### src/rtl/mc_pkg.sv
`default_nettype none
// ============================================================================
//  Module   : mc_pkg
//  Purpose  : Shared definitions for the multicycle MIPS control FSM:
//             state encoding, supported opcodes, pc_src and alu_op codes.
//  Revision : 1.0 - initial release
// ============================================================================
package mc_pkg;

  typedef enum logic [3:0] {
    S_FETCH  = 4'd0,
    S_DECODE = 4'd1,
    S_EXEC_R = 4'd2,
    S_WB_R   = 4'd3,
    S_EXEC_I = 4'd4,
    S_WB_I   = 4'd5,
    S_ADDR   = 4'd6,
    S_MEM_RD = 4'd7,
    S_WB_MEM = 4'd8,
    S_MEM_WR = 4'd9,
    S_BRANCH = 4'd10,
    S_JUMP   = 4'd11
  } state_e;

  localparam logic [5:0] OP_RTYPE = 6'b000000;
  localparam logic [5:0] OP_LW    = 6'b100011;
  localparam logic [5:0] OP_SW    = 6'b101011;
  localparam logic [5:0] OP_BEQ   = 6'b000100;
  localparam logic [5:0] OP_ADDI  = 6'b001000;
  localparam logic [5:0] OP_ANDI  = 6'b001100;
  localparam logic [5:0] OP_ORI   = 6'b001101;
  localparam logic [5:0] OP_J     = 6'b000010;

  localparam logic [1:0] PC_SRC_PC4 = 2'b00;
  localparam logic [1:0] PC_SRC_BR  = 2'b01;
  localparam logic [1:0] PC_SRC_J   = 2'b10;

  localparam logic [1:0] ALU_ADD   = 2'b00;
  localparam logic [1:0] ALU_SUB   = 2'b01;
  localparam logic [1:0] ALU_FUNCT = 2'b10;
  localparam logic [1:0] ALU_LOGI  = 2'b11;

  // andi/ori use the zero-extended immediate with a logical ALU op
  function automatic logic is_logic_imm(input logic [5:0] op);
    return (op == OP_ANDI) || (op == OP_ORI);
  endfunction

endpackage
`default_nettype wire

### src/rtl/mc_out_decode.sv
`default_nettype none
// ============================================================================
//  Module   : mc_out_decode
//  Purpose  : Combinational state-to-control decode for mc_control.
//             Moore decode of the state, with pc_write/ir_write/retire
//             qualified by mem_ready or zero where the state requires it.
//  Ports    : reset_i, state_i, opcode_i, zero_i, mem_ready_i in;
//             all datapath selects, strobes and enables out.
//  Revision : 1.0 - initial release
// ============================================================================
module mc_out_decode
  import mc_pkg::*;
(
  input  logic       reset_i,
  input  state_e     state_i,
  input  logic [5:0] opcode_i,
  input  logic       zero_i,
  input  logic       mem_ready_i,
  output logic       mem_read_o,
  output logic       mem_write_o,
  output logic       i_or_d_o,
  output logic       ir_write_o,
  output logic       pc_write_o,
  output logic [1:0] pc_src_o,
  output logic       alu_src_a_o,
  output logic       alu_src_b_o,
  output logic       imm_zext_o,
  output logic [1:0] alu_op_o,
  output logic       reg_dst_o,
  output logic       mem_to_reg_o,
  output logic       reg_write_o,
  output logic       retire_o,
  output logic       illegal_o
);

  logic w_legal;
  assign w_legal = (opcode_i == OP_RTYPE) || (opcode_i == OP_LW) ||
                   (opcode_i == OP_SW)    || (opcode_i == OP_BEQ) ||
                   (opcode_i == OP_ADDI)  || (opcode_i == OP_ANDI) ||
                   (opcode_i == OP_ORI)   || (opcode_i == OP_J);

  always_comb begin
    mem_read_o   = 1'b0;
    mem_write_o  = 1'b0;
    i_or_d_o     = 1'b0;
    ir_write_o   = 1'b0;
    pc_write_o   = 1'b0;
    pc_src_o     = PC_SRC_PC4;
    alu_src_a_o  = 1'b0;
    alu_src_b_o  = 1'b0;
    imm_zext_o   = 1'b0;
    alu_op_o     = ALU_ADD;
    reg_dst_o    = 1'b0;
    mem_to_reg_o = 1'b0;
    reg_write_o  = 1'b0;
    retire_o     = 1'b0;
    illegal_o    = 1'b0;

    // Reset forces every select and enable low, even mid-access
    if (!reset_i) begin
      case (state_i)
        S_FETCH: begin
          mem_read_o = 1'b1;
          ir_write_o = mem_ready_i;
          pc_write_o = mem_ready_i;
        end
        S_DECODE: begin
          alu_src_b_o = 1'b1;
          illegal_o   = !w_legal;
        end
        S_EXEC_R: begin
          alu_src_a_o = 1'b1;
          alu_op_o    = ALU_FUNCT;
        end
        S_WB_R: begin
          reg_write_o = 1'b1;
          reg_dst_o   = 1'b1;
          retire_o    = 1'b1;
        end
        S_EXEC_I: begin
          alu_src_a_o = 1'b1;
          alu_src_b_o = 1'b1;
          imm_zext_o  = is_logic_imm(opcode_i);
          alu_op_o    = is_logic_imm(opcode_i) ? ALU_LOGI : ALU_ADD;
        end
        S_WB_I: begin
          // ALU result must stay stable through write-back
          imm_zext_o  = is_logic_imm(opcode_i);
          alu_op_o    = is_logic_imm(opcode_i) ? ALU_LOGI : ALU_ADD;
          reg_write_o = 1'b1;
          retire_o    = 1'b1;
        end
        S_ADDR: begin
          alu_src_a_o = 1'b1;
          alu_src_b_o = 1'b1;
        end
        S_MEM_RD: begin
          mem_read_o = 1'b1;
          i_or_d_o   = 1'b1;
        end
        S_WB_MEM: begin
          reg_write_o  = 1'b1;
          mem_to_reg_o = 1'b1;
          retire_o     = 1'b1;
        end
        S_MEM_WR: begin
          mem_write_o = 1'b1;
          i_or_d_o    = 1'b1;
          retire_o    = mem_ready_i;
        end
        S_BRANCH: begin
          alu_src_a_o = 1'b1;
          alu_op_o    = ALU_SUB;
          pc_src_o    = PC_SRC_BR;
          pc_write_o  = zero_i;
          retire_o    = 1'b1;
        end
        S_JUMP: begin
          pc_src_o   = PC_SRC_J;
          pc_write_o = 1'b1;
          retire_o   = 1'b1;
        end
        default: ;
      endcase
    end
  end

endmodule
`default_nettype wire

### src/rtl/mc_control.sv
`default_nettype none
// ============================================================================
//  Module   : mc_control
//  Purpose  : Multicycle control FSM for the MIPS core. Sequences the shared
//             datapath one step per cycle, stretches memory accesses with a
//             ready handshake and counts retired instructions.
//  Ports    : clk, reset (sync, active-high), opcode, funct, zero, mem_ready
//             in; datapath selects/strobes, retire, illegal, retired_cnt out.
//  Revision : 1.0 - initial release
// ============================================================================
module mc_control
  import mc_pkg::*;
#(
  parameter int CNT_W = 32
) (
  input  logic             clk,
  input  logic             reset,
  input  logic [5:0]       opcode,
  input  logic [5:0]       funct,
  input  logic             zero,
  input  logic             mem_ready,
  output logic             mem_read,
  output logic             mem_write,
  output logic             i_or_d,
  output logic             ir_write,
  output logic             pc_write,
  output logic [1:0]       pc_src,
  output logic             alu_src_a,
  output logic             alu_src_b,
  output logic             imm_zext,
  output logic [1:0]       alu_op,
  output logic             reg_dst,
  output logic             mem_to_reg,
  output logic             reg_write,
  output logic             retire,
  output logic             illegal,
  output logic [CNT_W-1:0] retired_cnt
);

  state_e           state_q, state_d;
  logic [CNT_W-1:0] retired_cnt_q;

  // funct only matters to the downstream ALU decoder
  logic w_unused_funct;
  assign w_unused_funct = ^funct;

  always_ff @(posedge clk) begin
    if (reset) begin
      state_q       <= S_FETCH;
      retired_cnt_q <= '0;
    end else begin
      state_q <= state_d;
      if (retire) retired_cnt_q <= retired_cnt_q + CNT_W'(1);
    end
  end

  always_comb begin
    state_d = S_FETCH;
    case (state_q)
      S_FETCH:  state_d = mem_ready ? S_DECODE : S_FETCH;
      S_DECODE: begin
        case (opcode)
          OP_RTYPE:                  state_d = S_EXEC_R;
          OP_LW, OP_SW:              state_d = S_ADDR;
          OP_BEQ:                    state_d = S_BRANCH;
          OP_ADDI, OP_ANDI, OP_ORI:  state_d = S_EXEC_I;
          OP_J:                      state_d = S_JUMP;
          default:                   state_d = S_FETCH;
        endcase
      end
      S_EXEC_R: state_d = S_WB_R;
      S_EXEC_I: state_d = S_WB_I;
      S_ADDR:   state_d = (opcode == OP_LW) ? S_MEM_RD : S_MEM_WR;
      S_MEM_RD: state_d = mem_ready ? S_WB_MEM : S_MEM_RD;
      S_MEM_WR: state_d = mem_ready ? S_FETCH : S_MEM_WR;
      default:  state_d = S_FETCH;
    endcase
  end

  mc_out_decode u_out_decode (
    .reset_i      (reset),
    .state_i      (state_q),
    .opcode_i     (opcode),
    .zero_i       (zero),
    .mem_ready_i  (mem_ready),
    .mem_read_o   (mem_read),
    .mem_write_o  (mem_write),
    .i_or_d_o     (i_or_d),
    .ir_write_o   (ir_write),
    .pc_write_o   (pc_write),
    .pc_src_o     (pc_src),
    .alu_src_a_o  (alu_src_a),
    .alu_src_b_o  (alu_src_b),
    .imm_zext_o   (imm_zext),
    .alu_op_o     (alu_op),
    .reg_dst_o    (reg_dst),
    .mem_to_reg_o (mem_to_reg),
    .reg_write_o  (reg_write),
    .retire_o     (retire),
    .illegal_o    (illegal)
  );

  assign retired_cnt = retired_cnt_q;

endmodule
`default_nettype wire

### config.mk
export PLATFORM = asap7
export DESIGN_NAME = mc_control
export DESIGN_NICKNAME = d
export VERILOG_FILES = /design/src/rtl/mc_pkg.sv /design/src/rtl/mc_out_decode.sv /design/src/rtl/mc_control.sv
export SDC_FILE = /design/constraint.sdc
export NUM_CORES = 1
export LEC_CHECK = 0
export BUFFER_PORTS_ARGS = -buffer_cell BUFx2_ASAP7_75t_R
export CAP_MARGIN = 20
export CORE_ASPECT_RATIO = 1.75
export CORE_UTILIZATION = 45
export CORNER = BC
export DETAILED_ROUTE_END_ITERATION = 8
export PLACE_DENSITY = 0.79
export SYNTH_ARGS = -nofsm -noshare
export SYNTH_HDL_FRONTEND = slang
export SYNTH_SLANG_ARGS = --single-unit
### constraint.sdc
# times in ps, capacitances in fF
create_clock -name clk -period 225 [get_ports clk]
set_input_delay 11.25 -clock clk [delete_from_list [all_inputs] [get_ports clk]]
set_output_delay 11.25 -clock clk [all_outputs]
set_load 0.5 [all_outputs]
Word-level counts from Yosys, hierarchy flattened
Cells that the tools add are included.
{ "op_classes": {"add_sub_neg": 1, "eq_ne": 18, "mux": 37, "n_reduce_logical": 20} }
{ "op_table": {"columns": ["operator", "n"], "rows": [
  ["$add 32x1->32 const B", 1],
  ["$pmux 4 s7", 1],
  ["$mux 1", 25],
  ["$pmux 4 s5", 1],
  ["$eq 6x4->1 const B", 3],
  ["$eq 4x3->1 const B", 4],
  ["$eq 4x4->1 const B", 4],
  ["$eq 6x6->1 const B", 2],
  ["$mux 4", 3],
  ["$reduce_or 3->1", 3],
  ["$eq 4x2->1 const B", 2],
  ["$logic_or 1x1->1", 8],
  ["$reduce_or 2->1", 4],
  ["$eq 6x2->1 const B", 1],
  ["$eq 6x3->1 const B", 1],
  ["$logic_not 6->1", 1],
  ["$mux 2", 3],
  ["$pmux 2 s3", 1],
  ["$reduce_or 5->1", 1],
  ["$eq 4x1->1 const B", 1],
  ["$logic_not 4->1", 1],
  ["$pmux 2 s2", 1],
  ["$reduce_or 4->1", 1],
  ["$pmux 1 s3", 1],
  ["2 further kinds", 2]
]} }
{ "totals": {"reg_bits": 36, "in_bits": 16, "out_inout_bits": 49, "wordCells": 78} }

Logic depth before layout (Yosys ltp)
Gate-level depths: netlist of run 1.
{ "depth": {"depth_word": 11, "depth_mapped": 7, "mapped_depth_nobuf": 5} }

Modules after synthesis
From an unflattened synthesis of run 1, not the netlist that was laid out.
{ "hier_totals": {"cells_unflattened": 311, "hier_area_um2": 36.319} }
{ "modules_own_cells": {"columns": ["mod", "n_inst", "cells_each", "area_each_um2", "seq_area_each_um2"], "rows": [
  ["mc_control", 1, 251, 30.837, 10.498],
  ["mc_out_decode", 1, 60, 5.482, 0.000]
]} }

Worst setup path after synthesis of run 1
OpenSTA, ideal clock, no wires.
{ "synth_path": {"path_kind": "flip-flop to flip-flop", "startpoint": "register state_q[2]", "endpoint": "register retired_cnt_q[26], in the netlist retired_cnt[26]", "setup_ps": 15.1, "t_arrival_ps": 194.0, "required_time_ps": 209.9, "slack_ps": 15.9, "path_stages_with_launch": 8, "n_path_buf": 2, "synth_period_minus_slack_ps": 209.1, "cell_sequence": "DFFHQNx1 INVx1 OR3x1 AND3x1 BUFx3 BUFx3 OA31x2 OA21x2"} }
{ "synth_between": {"elab_chain_len": 4, "elab_cells_between_ends": 9, "classes_between": "eq/ne: 6; mux: 2; reduce/logical: 1"} }
{ "synth_lines": {"columns": ["element", "line_no", "rtl"], "rows": [
  ["start, declared", "mc_control.sv:40", "state_e state_q, state_d;"],
  ["start signal, assigned", "mc_control.sv:52", "state_q <= state_d;"],
  ["$eq 4x2->1 (tied with other cells)", "mc_out_decode.sv:61", "case (state_i)"],
  ["$reduce_or 5->1 (no line)", null, null],
  ["$pmux 1 s2 (*)", "mc_out_decode.sv:61", null],
  ["$mux 1 (*)", "mc_out_decode.sv:60", "if (!reset_i) begin"],
  ["end signal, assigned", "mc_control.sv:53", "if (retire) retired_cnt_q <= retired_cnt_q + CNT_W'(1);"],
  ["end, declared", "mc_control.sv:41", "logic [CNT_W-1:0] retired_cnt_q;"]
]} }
Mark *: on every way between the ends. The rest lies on a longest branch, timed or not.
A chain may end at the register's enable or synchronous reset.

Final worst setup path of run 1
{ "layout_path": {"startpoint": "register state_q[1]", "endpoint": "output reg_write"} }
{ "layout_between": {"elab_chain_len": 4, "elab_cells_between_ends": 6, "classes_between": "eq/ne: 3; mux: 2; reduce/logical: 1"} }
{ "layout_lines": {"columns": ["element", "line_no", "rtl"], "rows": [
  ["$eq 4x2->1 (tied with other cells)", "mc_out_decode.sv:61", null],
  ["$reduce_or 3->1 (no line) (*)", null, null],
  ["$mux 1 (*)", "mc_out_decode.sv:61", null],
  ["$mux 1 (*)", "mc_out_decode.sv:60", null],
  ["end, declared", "mc_control.sv:34", "output logic reg_write,"]
]} }
Marked as above.

==> metrics.txt, run 1 <==
PortBufs=58; post-route ant nets=0; Via Count=3360; die width=8.91 um; CTS Buf Count=5; largest family of logic cells by synthesized area=simple AND/OR/NAND/NOR gates; crit path kind=reg -> out; sum of negative setup slack=0 ps; crit-path max FO=14; cells after synthesis=334; Leakage=30.6 nW; area growth from synthesis to layout=22.3%; Critical Path Source Type=flip-flop; via/cell ratio=6.79; drt drc=0; syn nets=350; GRT Util Overall=8.57%; Hold Vio Cnt, Final=0; Final #Nets=422; worst hold start=reset; M4 WL=70 um; pre-CTS setup slack=16.3 ps; unrepaired setup endpoints after global routing=no; CP arrival=200 ps; XOR/XNOR Fraction of Synth Area=1.28%; first-pass GRT wire length=1410 um; P per Cell Area=9690 nW/um^2; clock-pin slew on the worst setup and hold paths=17 ps; crit path from=state_q[1]; I/O pins=65; Final setup violation count=0; Placement Cell Area=45.1 um^2; worst min path class=in -> reg; share of cells above drive strength 1=37.1%; drt wl/cell=1.74 um; number of diodes=0; worst r2r src=retired_cnt[2]; share of the synthesized area in the top cell type=27.9%; number of global-route vias before repair=3173; post-synthesis sequential area ratio=27.9%; largest net degree at the start of global routing=19; CTS Root Cell=BUFx4; ranking of synthesized cells by area=DFFHQNx1 28%, NOR2x1 7.7%, OR4x1 7.1%; cell area after synthesis=37.6 um^2; Peak VDD IR=3.32 mV; CORE AREA=81.5 um^2; fraction of the mapped netlist area in adder cells=0%; Final Wtd Congestion=0.557; cell taking the most area after synthesis=DFFHQNx1; dpl hpwl=672 um; H-tree Lvls=2; Detail Route M3 WL=495 um; most common cell after layout, fill and taps aside=BUFx2; die area=126 um^2; Least-Margin Pin Slew=58.7 ps; Compound-Gate Fraction of Synth Area=21.9%; effective utilization at floorplan=46.2%; Max Fclk=4730 MHz; top_reg_cell synth=DFFHQNx1; remaining global-route overflow=0; max cap viols=0; Final Power=0.446 mW; fin crit period=211 ps; Ys Warns=1; Synth Register Bits=36; register area=10.5 um^2; clk sinks=36; height of the chip=14.1 um; maximum clock path buffer count=2; clock skew=2.33 ps; post-synthesis simple-gate area fraction=39.0%; worst-skew pair later-pin latency=42 ps; CTS Hold Buffers Added=0; Final Worst Setup Slack=13.6 ps; TritonRoute pass-1 iters=3; Yosys cell types=32; num rows=44; Avg Cell Area, Syn=0.113 um^2; filler cell count=481; Slew HR=81.6%; CP Capture Type=output port; area of the multi-input gates=23.4 um^2; DR iter-0 viols=82; most frequent cells in the layout=60 x BUFx2, 48 x INVx1, 35 x DFFHQNx1, 33 x NOR2x1; Worst EP required=214 ps; Slew Viols, Final=0; fin crit share=94.0%; TritonCTS clock tree=built; design area=46.0 um^2; outcome=completed; Async S/R FF share, synth=0%; aggregate routed wire length=862 um; DRT M2 WL=261 um
[what timing repair did]
action | CTS | global route
gates resized for setup | 2 | 0
endpoints found under the setup margin | 1 | 0
setup buffers | 1 | 0
[final cells by class]
cell class,instances,share of cell area (%)
multi-input cells,230,50.9
flip-flops and latches,36,22.8
repair buffers,85,14.4
well taps,88,5.58
inverters,48,4.56
clock buffers,8,1.68
[final timing paths]
| kind | end | slack, ps | depth (start not counted) |
|---|---|---|---|
| min reg2reg | retired_cnt[8] | 45 | 1 |
| max | reg_write | 14 | 6 |
| min | retired_cnt[2] | 0.6 | 3 |
| max reg2reg | retired_cnt[23] | 17 | 6 |
[power by group]
part	switching, mW	leakage (nW)	internal [mW]
clock	0.0817	0.554	0.0753
sequential	0.00114	5.98	0.241
combinational	0.0255	24.1	0.0205
[cells by family (layout without fill, tap and decap cells)]
family | after synthesis | in the layout
simple gates | 155 | 155
xor+xnor | 3 | 3
compound gates | 72 | 72
flops | 36 | 36
buf+inv | 68 | 141
[worst max-delay path, stage by stage, from the launching register on]
cell and delay, ps:
DFFHQNx1 39, BUFx3 24, NAND2x1 30, NOR2x1 19
AO21x1 18, AND2x2 14, BUFx2 13
[through the flow]
| step | hold slack, ps | cells | util [%] |
|---|---|---|---|
| after global placement | 44.7 | 486 | 55.4 |
| after floorplan | 31.4 | 334 | - |
| after CTS | 1.29 | 495 | 56.5 |
| after global routing | 1.09 | 495 | 56.5 |
| final | 0.619 | 495 | 56.5 |
| after detailed placement | 44.9 | 486 | 55.4 |
[state kept, by name (all words and copies together), names as in the netlist]
name,count
retired_cnt,32
state_q,4
[Yosys cell counts (10+ instances only)]
| library cell | instances |
|---|---|
| OA21x2 | 13 |
| OR3x1 | 24 |
| DFFHQNx1 | 36 |
| OR4x1 | 26 |
| NOR2x1 | 33 |
| OAI21x1 | 11 |
| OA211x2 | 11 |
| AND2x2 | 10 |
| AND3x1 | 15 |
| AND4x1 | 10 |
| INVx1 | 48 |
| AO21x1 | 23 |
| BUFx2 | 15 |
[metal layers]
metal	part of all wire, %	GRT usage [%]	up-vias
M7	0	0	-
M2	30	15.2	1795
M5	3.9	2.92	0
M4	8.1	2.60	45
M6	0	0	0
M1	-	-	1330
M3	57	20.2	190
Power figures use the tool's default switching activity.
==> run 2: changes to the inputs <==
==> constraint.sdc (replaced) <==
# times in ps, capacitances in fF
create_clock -name clk -period 225 [get_ports clk]
set_input_delay 22.5 -clock clk [delete_from_list [all_inputs] [get_ports clk]]
set_output_delay 22.5 -clock clk [all_outputs]
set_load 0.5 [all_outputs]
==> run 2 against run 1 <==
Global-route usage up 0.21 points. Clock skew grew 0.14 ps. Worst hold slack improved by 7.2 ps. Fmax is 3.4% lower. Cell count up 1.6%. Non-clock buffer count is 8 higher. Via count fell by 0.77%. Sequential share of layout area fell by 0.40 points. Critical path type unchanged.
==> metrics.txt, run 2 (synthesized netlist as in run 1, its figures left out) <==
worst-skew pair later-pin latency=42 ps (about the same); CTS Hold Buffers Added=0 (unchanged); max reg flops=32 (unchanged); die area=126 um^2 (unchanged); number of diodes=0 (unchanged); worst min path class=in -> reg; clock skew=2.48 ps (+0.144 ps); Worst EP required=203 ps (-11 ps); Crit path largest cell delay=43 ps (+4 ps); Final setup violation count=0 (unchanged); Least-Margin Pin Slew=61.4 ps (+2.68 ps); clk sinks=36 (unchanged); crit-path max FO=9 (-5); first-pass GRT wire length=1420 um (+0.71%); number of global-route vias before repair=3266 (+2.9%); DR iter-0 viols=50 (-39%); P per Cell Area=9600 nW/um^2 (-0.93%); area growth from synthesis to layout=24.5%; worst hold start=reset; TritonRoute pass-1 iters=4 (+1); worst r2r src=retired_cnt[3]; via/cell ratio=6.63 (-2.4%); Crit path max-delay family=simple AND/OR/NAND/NOR gates; clock-pin slew on the worst setup and hold paths=16 ps (about the same); height of the chip=14.1 um (unchanged); CTS Root Cell=BUFx4; worst-path cell chain=INVx1 > AND4x1 > OR3x2 > AND2x2 > BUFx2; PortBufs=58 (unchanged); GRT Util Overall=8.78% (+0.21 points); H-tree Lvls=2 (unchanged); worst r2r dst=retired_cnt[23]; crit path kind=reg -> out; M4 global-route usage=2.94% (+0.33 points); CP Capture Type=output port; Slew Viols, Final=0 (unchanged); sum of negative setup slack=0 ps (unchanged); Register-to-Register Setup Slack=19 ps (+2 ps); post-route ant nets=0 (unchanged); Max Fclk=4570 MHz (-3.4%); Hold Crit Endpoint=retired_cnt[24]; M3 Use GR=21.5% (+1.3 points); CORE AREA=81.5 um^2 (unchanged); Final #Nets=430 (+1.9%); WHS=7.85 ps (+7.23 ps); filler cell count=483 (+0.42%); Final Wtd Congestion=0.555 (-0.39%); M2 usage=14.4% (-0.82 points); CTS Buf Count=5 (unchanged); drt drc=0 (unchanged); Worst Reg-to-Reg Cells=6 (unchanged); dpl hpwl=677 um (+0.62%); fin crit period=219 ps (+7.55 ps); Hold Path Cell Cnt=3 (unchanged); aggregate routed wire length=871 um (+1.0%); I/O pins=65 (unchanged); Worst Path Buf+Inv=2 (unchanged); max cap viols=0 (unchanged); fin crit share=97.3% (+3.4 points); Via Count=3334 (-0.77%); Hold Vio Cnt, Final=0 (unchanged); layer carrying the most global-route usage=M3; die width=8.91 um (unchanged); Worst path slowest cell=DFFHQNx1; drt wl/cell=1.73 um (-0.56%); CP arrival=197 ps (-4 ps); Slew HR=80.8% (-0.84 points); num rows=44 (unchanged); most common cell after layout, fill and taps aside=BUFx2; largest net degree at the start of global routing=19 (unchanged); crit path from=state_q[2]; TritonCTS clock tree=built; share of cells above drive strength 1=38.6% (+1.5 points); Critical Path Source Type=flip-flop; outcome=completed; most frequent cells in the layout=60 x BUFx2, 48 x INVx1, 35 x DFFHQNx1, 33 x NOR2x1, 33 x BUFx3; Leakage=31.8 nW (+4.0%); effective utilization at floorplan=46.2% (unchanged); Peak VDD IR=3.45 mV (+3.9%); remaining global-route overflow=0 (unchanged); unrepaired setup endpoints after global routing=no; maximum clock path buffer count=2 (unchanged)
-- run 2: area by class of cell --
class	instances	area [um^2]	share of cell area (%)
multi-input cells	230	23.5	50.1
flip-flops and latches	36	10.5	22.4
repair buffers	93	7.41	15.8
well taps	88	2.57	5.48
inverters	48	2.10	4.48
clock buffers	8	0.773	1.65
-- run 2: timing repair --
action,CTS,global route
gates cloned,0,0
pin swaps,1,0
endpoints found under the setup margin,1,3
resized for setup,3,2
setup buffers,4,3
-- run 2: worst max path at each step --
stage | cells after the start | to | slack (ps)
final | 5 | retire | 6
after global routing | 5 | retire | 0.3
after CTS | 5 | retire | 2
after detailed placement | 5 | retired_cnt[29] | 16
after global placement | 5 | retired_cnt[29] | 17
after floorplan | 7 | retired_cnt[26] | 16
-- run 2: through the flow --
step | setup WS (ps) | power (mW) | std cells | area [um^2] | util, %
2_1_floorplan | 15.9 | 0.283 | 334 | 37.6 | -
3_3_place_gp | 16.9 | 0.297 | 488 | 45.3 | 55.6
3_5_place_dp | 15.9 | 0.297 | 488 | 45.3 | 55.6
4_1_cts | 1.79 | 0.450 | 500 | 46.5 | 57.1
5_1_grt | 0.280 | 0.459 | 503 | 46.8 | 57.5
6_report | 6.00 | 0.449 | 503 | 46.8 | 57.5
-- run 2: where the power goes --
part / internal [mW] / leakage, nW / switching [mW] / total, mW
clock: 0.0752 / 0.554 / 0.0818 / 0.157
sequential: 0.242 / 5.98 / 0.000524 / 0.242
combinational: 0.0231 / 25.3 / 0.0270 / 0.0501
total: 0.340 / 31.8 / 0.109 / 0.449
-- run 2: per-layer routing --
layer  part of all wire, %  vias to the layer above  routed length, um
M1                       -                     1346                  -
M2                      30                     1775                260
M3                      59                      175                512
M4                     7.7                       38                 67
M5                     3.7                        0                 32
M6                       0                        0                  0
M7                       0                        -                  0
-- run 2: worst min-delay path, stage by stage --
cell     delay (ps)
BUFx2            14
BUFx3            17
AOI21x1           7
==> run 3: changes to the inputs <==
Settings changed: CORE_UTILIZATION 45 to 42, MAX_ROUTING_LAYER set to M5, PLACE_DENSITY 0.79 to 0.76, SLEW_MARGIN set to 20.
==> run 3 against run 2 <==
Worst hold slack got worse by 0.19 ps. Clock power decreased by 19%. Global-route usage increased by 1.6 points. Sequential power about the same. Power decreased by 7.3%. Clock-buffer cell count decreased by 3. Core utilization decreased by 4.9 points. Clock skew decreased by 0.35 ps. Cell area decreased by 1.3%. Critical path type unchanged. Largest power group unchanged.
==> metrics.txt, run 3 (synthesized netlist as in run 1, its figures left out) <==
Hold Vio Cnt, Final=0 (unchanged); sum of negative setup slack=0 ps (unchanged); clock-pin slew on the worst setup and hold paths=15 ps (about the same); Final #Nets=425 (-1.2%); Worst EP required=203 ps (about the same); effective utilization at floorplan=42.8% (-3.4 points); Least-Margin Pin Slew=61.7 ps (+0.259 ps); remaining global-route overflow=0 (unchanged); CP Capture Type=output port; drt drc=0 (unchanged); CP arrival=194 ps (-2 ps); drt wl/cell=1.76 um (+1.6%); max reg flops=32 (unchanged); fin crit share=96.2% (-1.1 points); Final setup violation count=0 (unchanged); dpl hpwl=691 um (+2.1%); Final Wtd Congestion=0.616 (+11%); Slew HR=80.7% (-0.081 points); clock skew=2.12 ps (-0.353 ps); via/cell ratio=6.61 (-0.32%); worst min path class=in -> reg; H-tree Lvls=2 (unchanged); die width=9.15 um (+2.7%); outcome=completed; TritonRoute pass-1 iters=4 (unchanged); GRT Util Overall=10.4% (+1.6 points); TritonCTS clock tree=built; height of the chip=14.5 um (+3.0%); fin crit period=217 ps (-2.49 ps); number of global-route vias before repair=3201 (-2.0%); CTS Root Cell=BUFx4; unrepaired setup endpoints after global routing=no; WHS=7.66 ps (-0.188 ps); clk sinks=36 (unchanged); num rows=46 (+4.5%); largest net degree at the start of global routing=19 (unchanged); Via Count=3297 (-1.1%); Final Power=0.417 mW (-7.3%); max cap viols=0 (unchanged); M4 WL=57 um (-15%); I/O pins=65 (unchanged); P per Cell Area=9010 nW/um^2 (-6.1%); die area=133 um^2 (+5.8%); post-route ant nets=0 (unchanged); worst-skew pair later-pin latency=41 ps (about the same); most common cell after layout, fill and taps aside=BUFx2; DR iter-0 viols=58 (+16%); most frequent cells in the layout=59 x BUFx2, 47 x INVx1, 35 x DFFHQNx1, 33 x NOR2x1, 27 x BUFx3; Final Worst Setup Slack=8.49 ps (+2.49 ps); Leakage=30.9 nW (-2.8%); number of diodes=0 (unchanged); area growth from synthesis to layout=22.9%; Max Fclk=4620 MHz (+1.1%); crit-path max FO=14 (+5); CTS Buf Count=5 (unchanged); first-pass GRT wire length=1390 um (-1.6%); crit path kind=reg -> out; share of cells above drive strength 1=37.6% (-0.96 points); DRT M2 WL=283 um (+8.8%); Slew Viols, Final=0 (unchanged); maximum clock path buffer count=2 (unchanged); aggregate routed wire length=878 um (+0.80%); Peak VDD IR=2.38 mV (-31%); Detail Route M3 WL=501 um (-2.1%); CORE AREA=87.9 um^2 (+7.8%); pre-CTS setup slack=13.5 ps (-2.39 ps); PortBufs=58 (unchanged); Register-to-Register Setup Slack=15 ps (-3 ps); Critical Path Source Type=flip-flop
==> run 3: changes by cell type in the layout (fill, tap and decap cells not counted), sizes merged <==
cell | previous run | this run
BUF | 101 | 93
==> run 3: per-stage QoR <==
stage / area [um^2] / utilization, % / std cells
after floorplan: 37.6 / - / 334
after global placement: 45.4 / 51.7 / 492
after detailed placement: 45.4 / 51.7 / 492
after CTS: 46.2 / 52.6 / 500
after global routing: 46.2 / 52.6 / 499
final: 46.2 / 52.6 / 499
==> run 3: layout make-up <==
cell class,count,area [um^2]
repair buffers,88,6.93
inverters,48,2.11
multi-input cells,230,23.5
clock buffers,5,0.510
fillers,514,41.6
well taps,92,2.68
flip-flops and latches,36,10.5
==> run 3: repair_timing <==
| action | in CTS | in global routing |
|---|---|---|
| resized for setup | 2 | 3 |
| setup buffers | 2 | 0 |
| endpoints found under the hold margin | 2 | 0 |
| pin swaps | 1 | 0 |
| hold buffers | 1 | 0 |
| endpoints found under the setup margin | 1 | 5 |
==> run 3: where the power goes <==
part	total (mW)	internal, mW	switching (mW)
registers	0.243	0.242	0.00118
logic	0.0463	0.0206	0.0256
clock network	0.127	0.0535	0.0737
==> run 3: path summary, 6_finish.rpt <==
check,from,endpoint,depth (start not counted)
max,state_q[1],reg_write,6
min,reset,retired_cnt[24],3
max reg2reg,retired_cnt[2],retired_cnt[15],5
min reg2reg,retired_cnt[8],retired_cnt[8],1
==> run 3: critical path, cell delays in order (launching register included) <==
cell and delay (ps):
DFFHQNx1 40, BUFx3 25, XOR2x2 28, AND3x1 17
AO21x1 13, AND2x2 15, BUFx2 12
==> run 3: metal layers <==
layer | share of wire, % | vias to the layer above | global-route usage, %
M7 | 0 | - | -
M5 | 4.0 | 0 | 3.17
M2 | 32 | 1759 | 13.2
M6 | 0 | 0 | -
M3 | 57 | 166 | 19.7
M1 | - | 1333 | -
M4 | 6.5 | 39 | 2.03
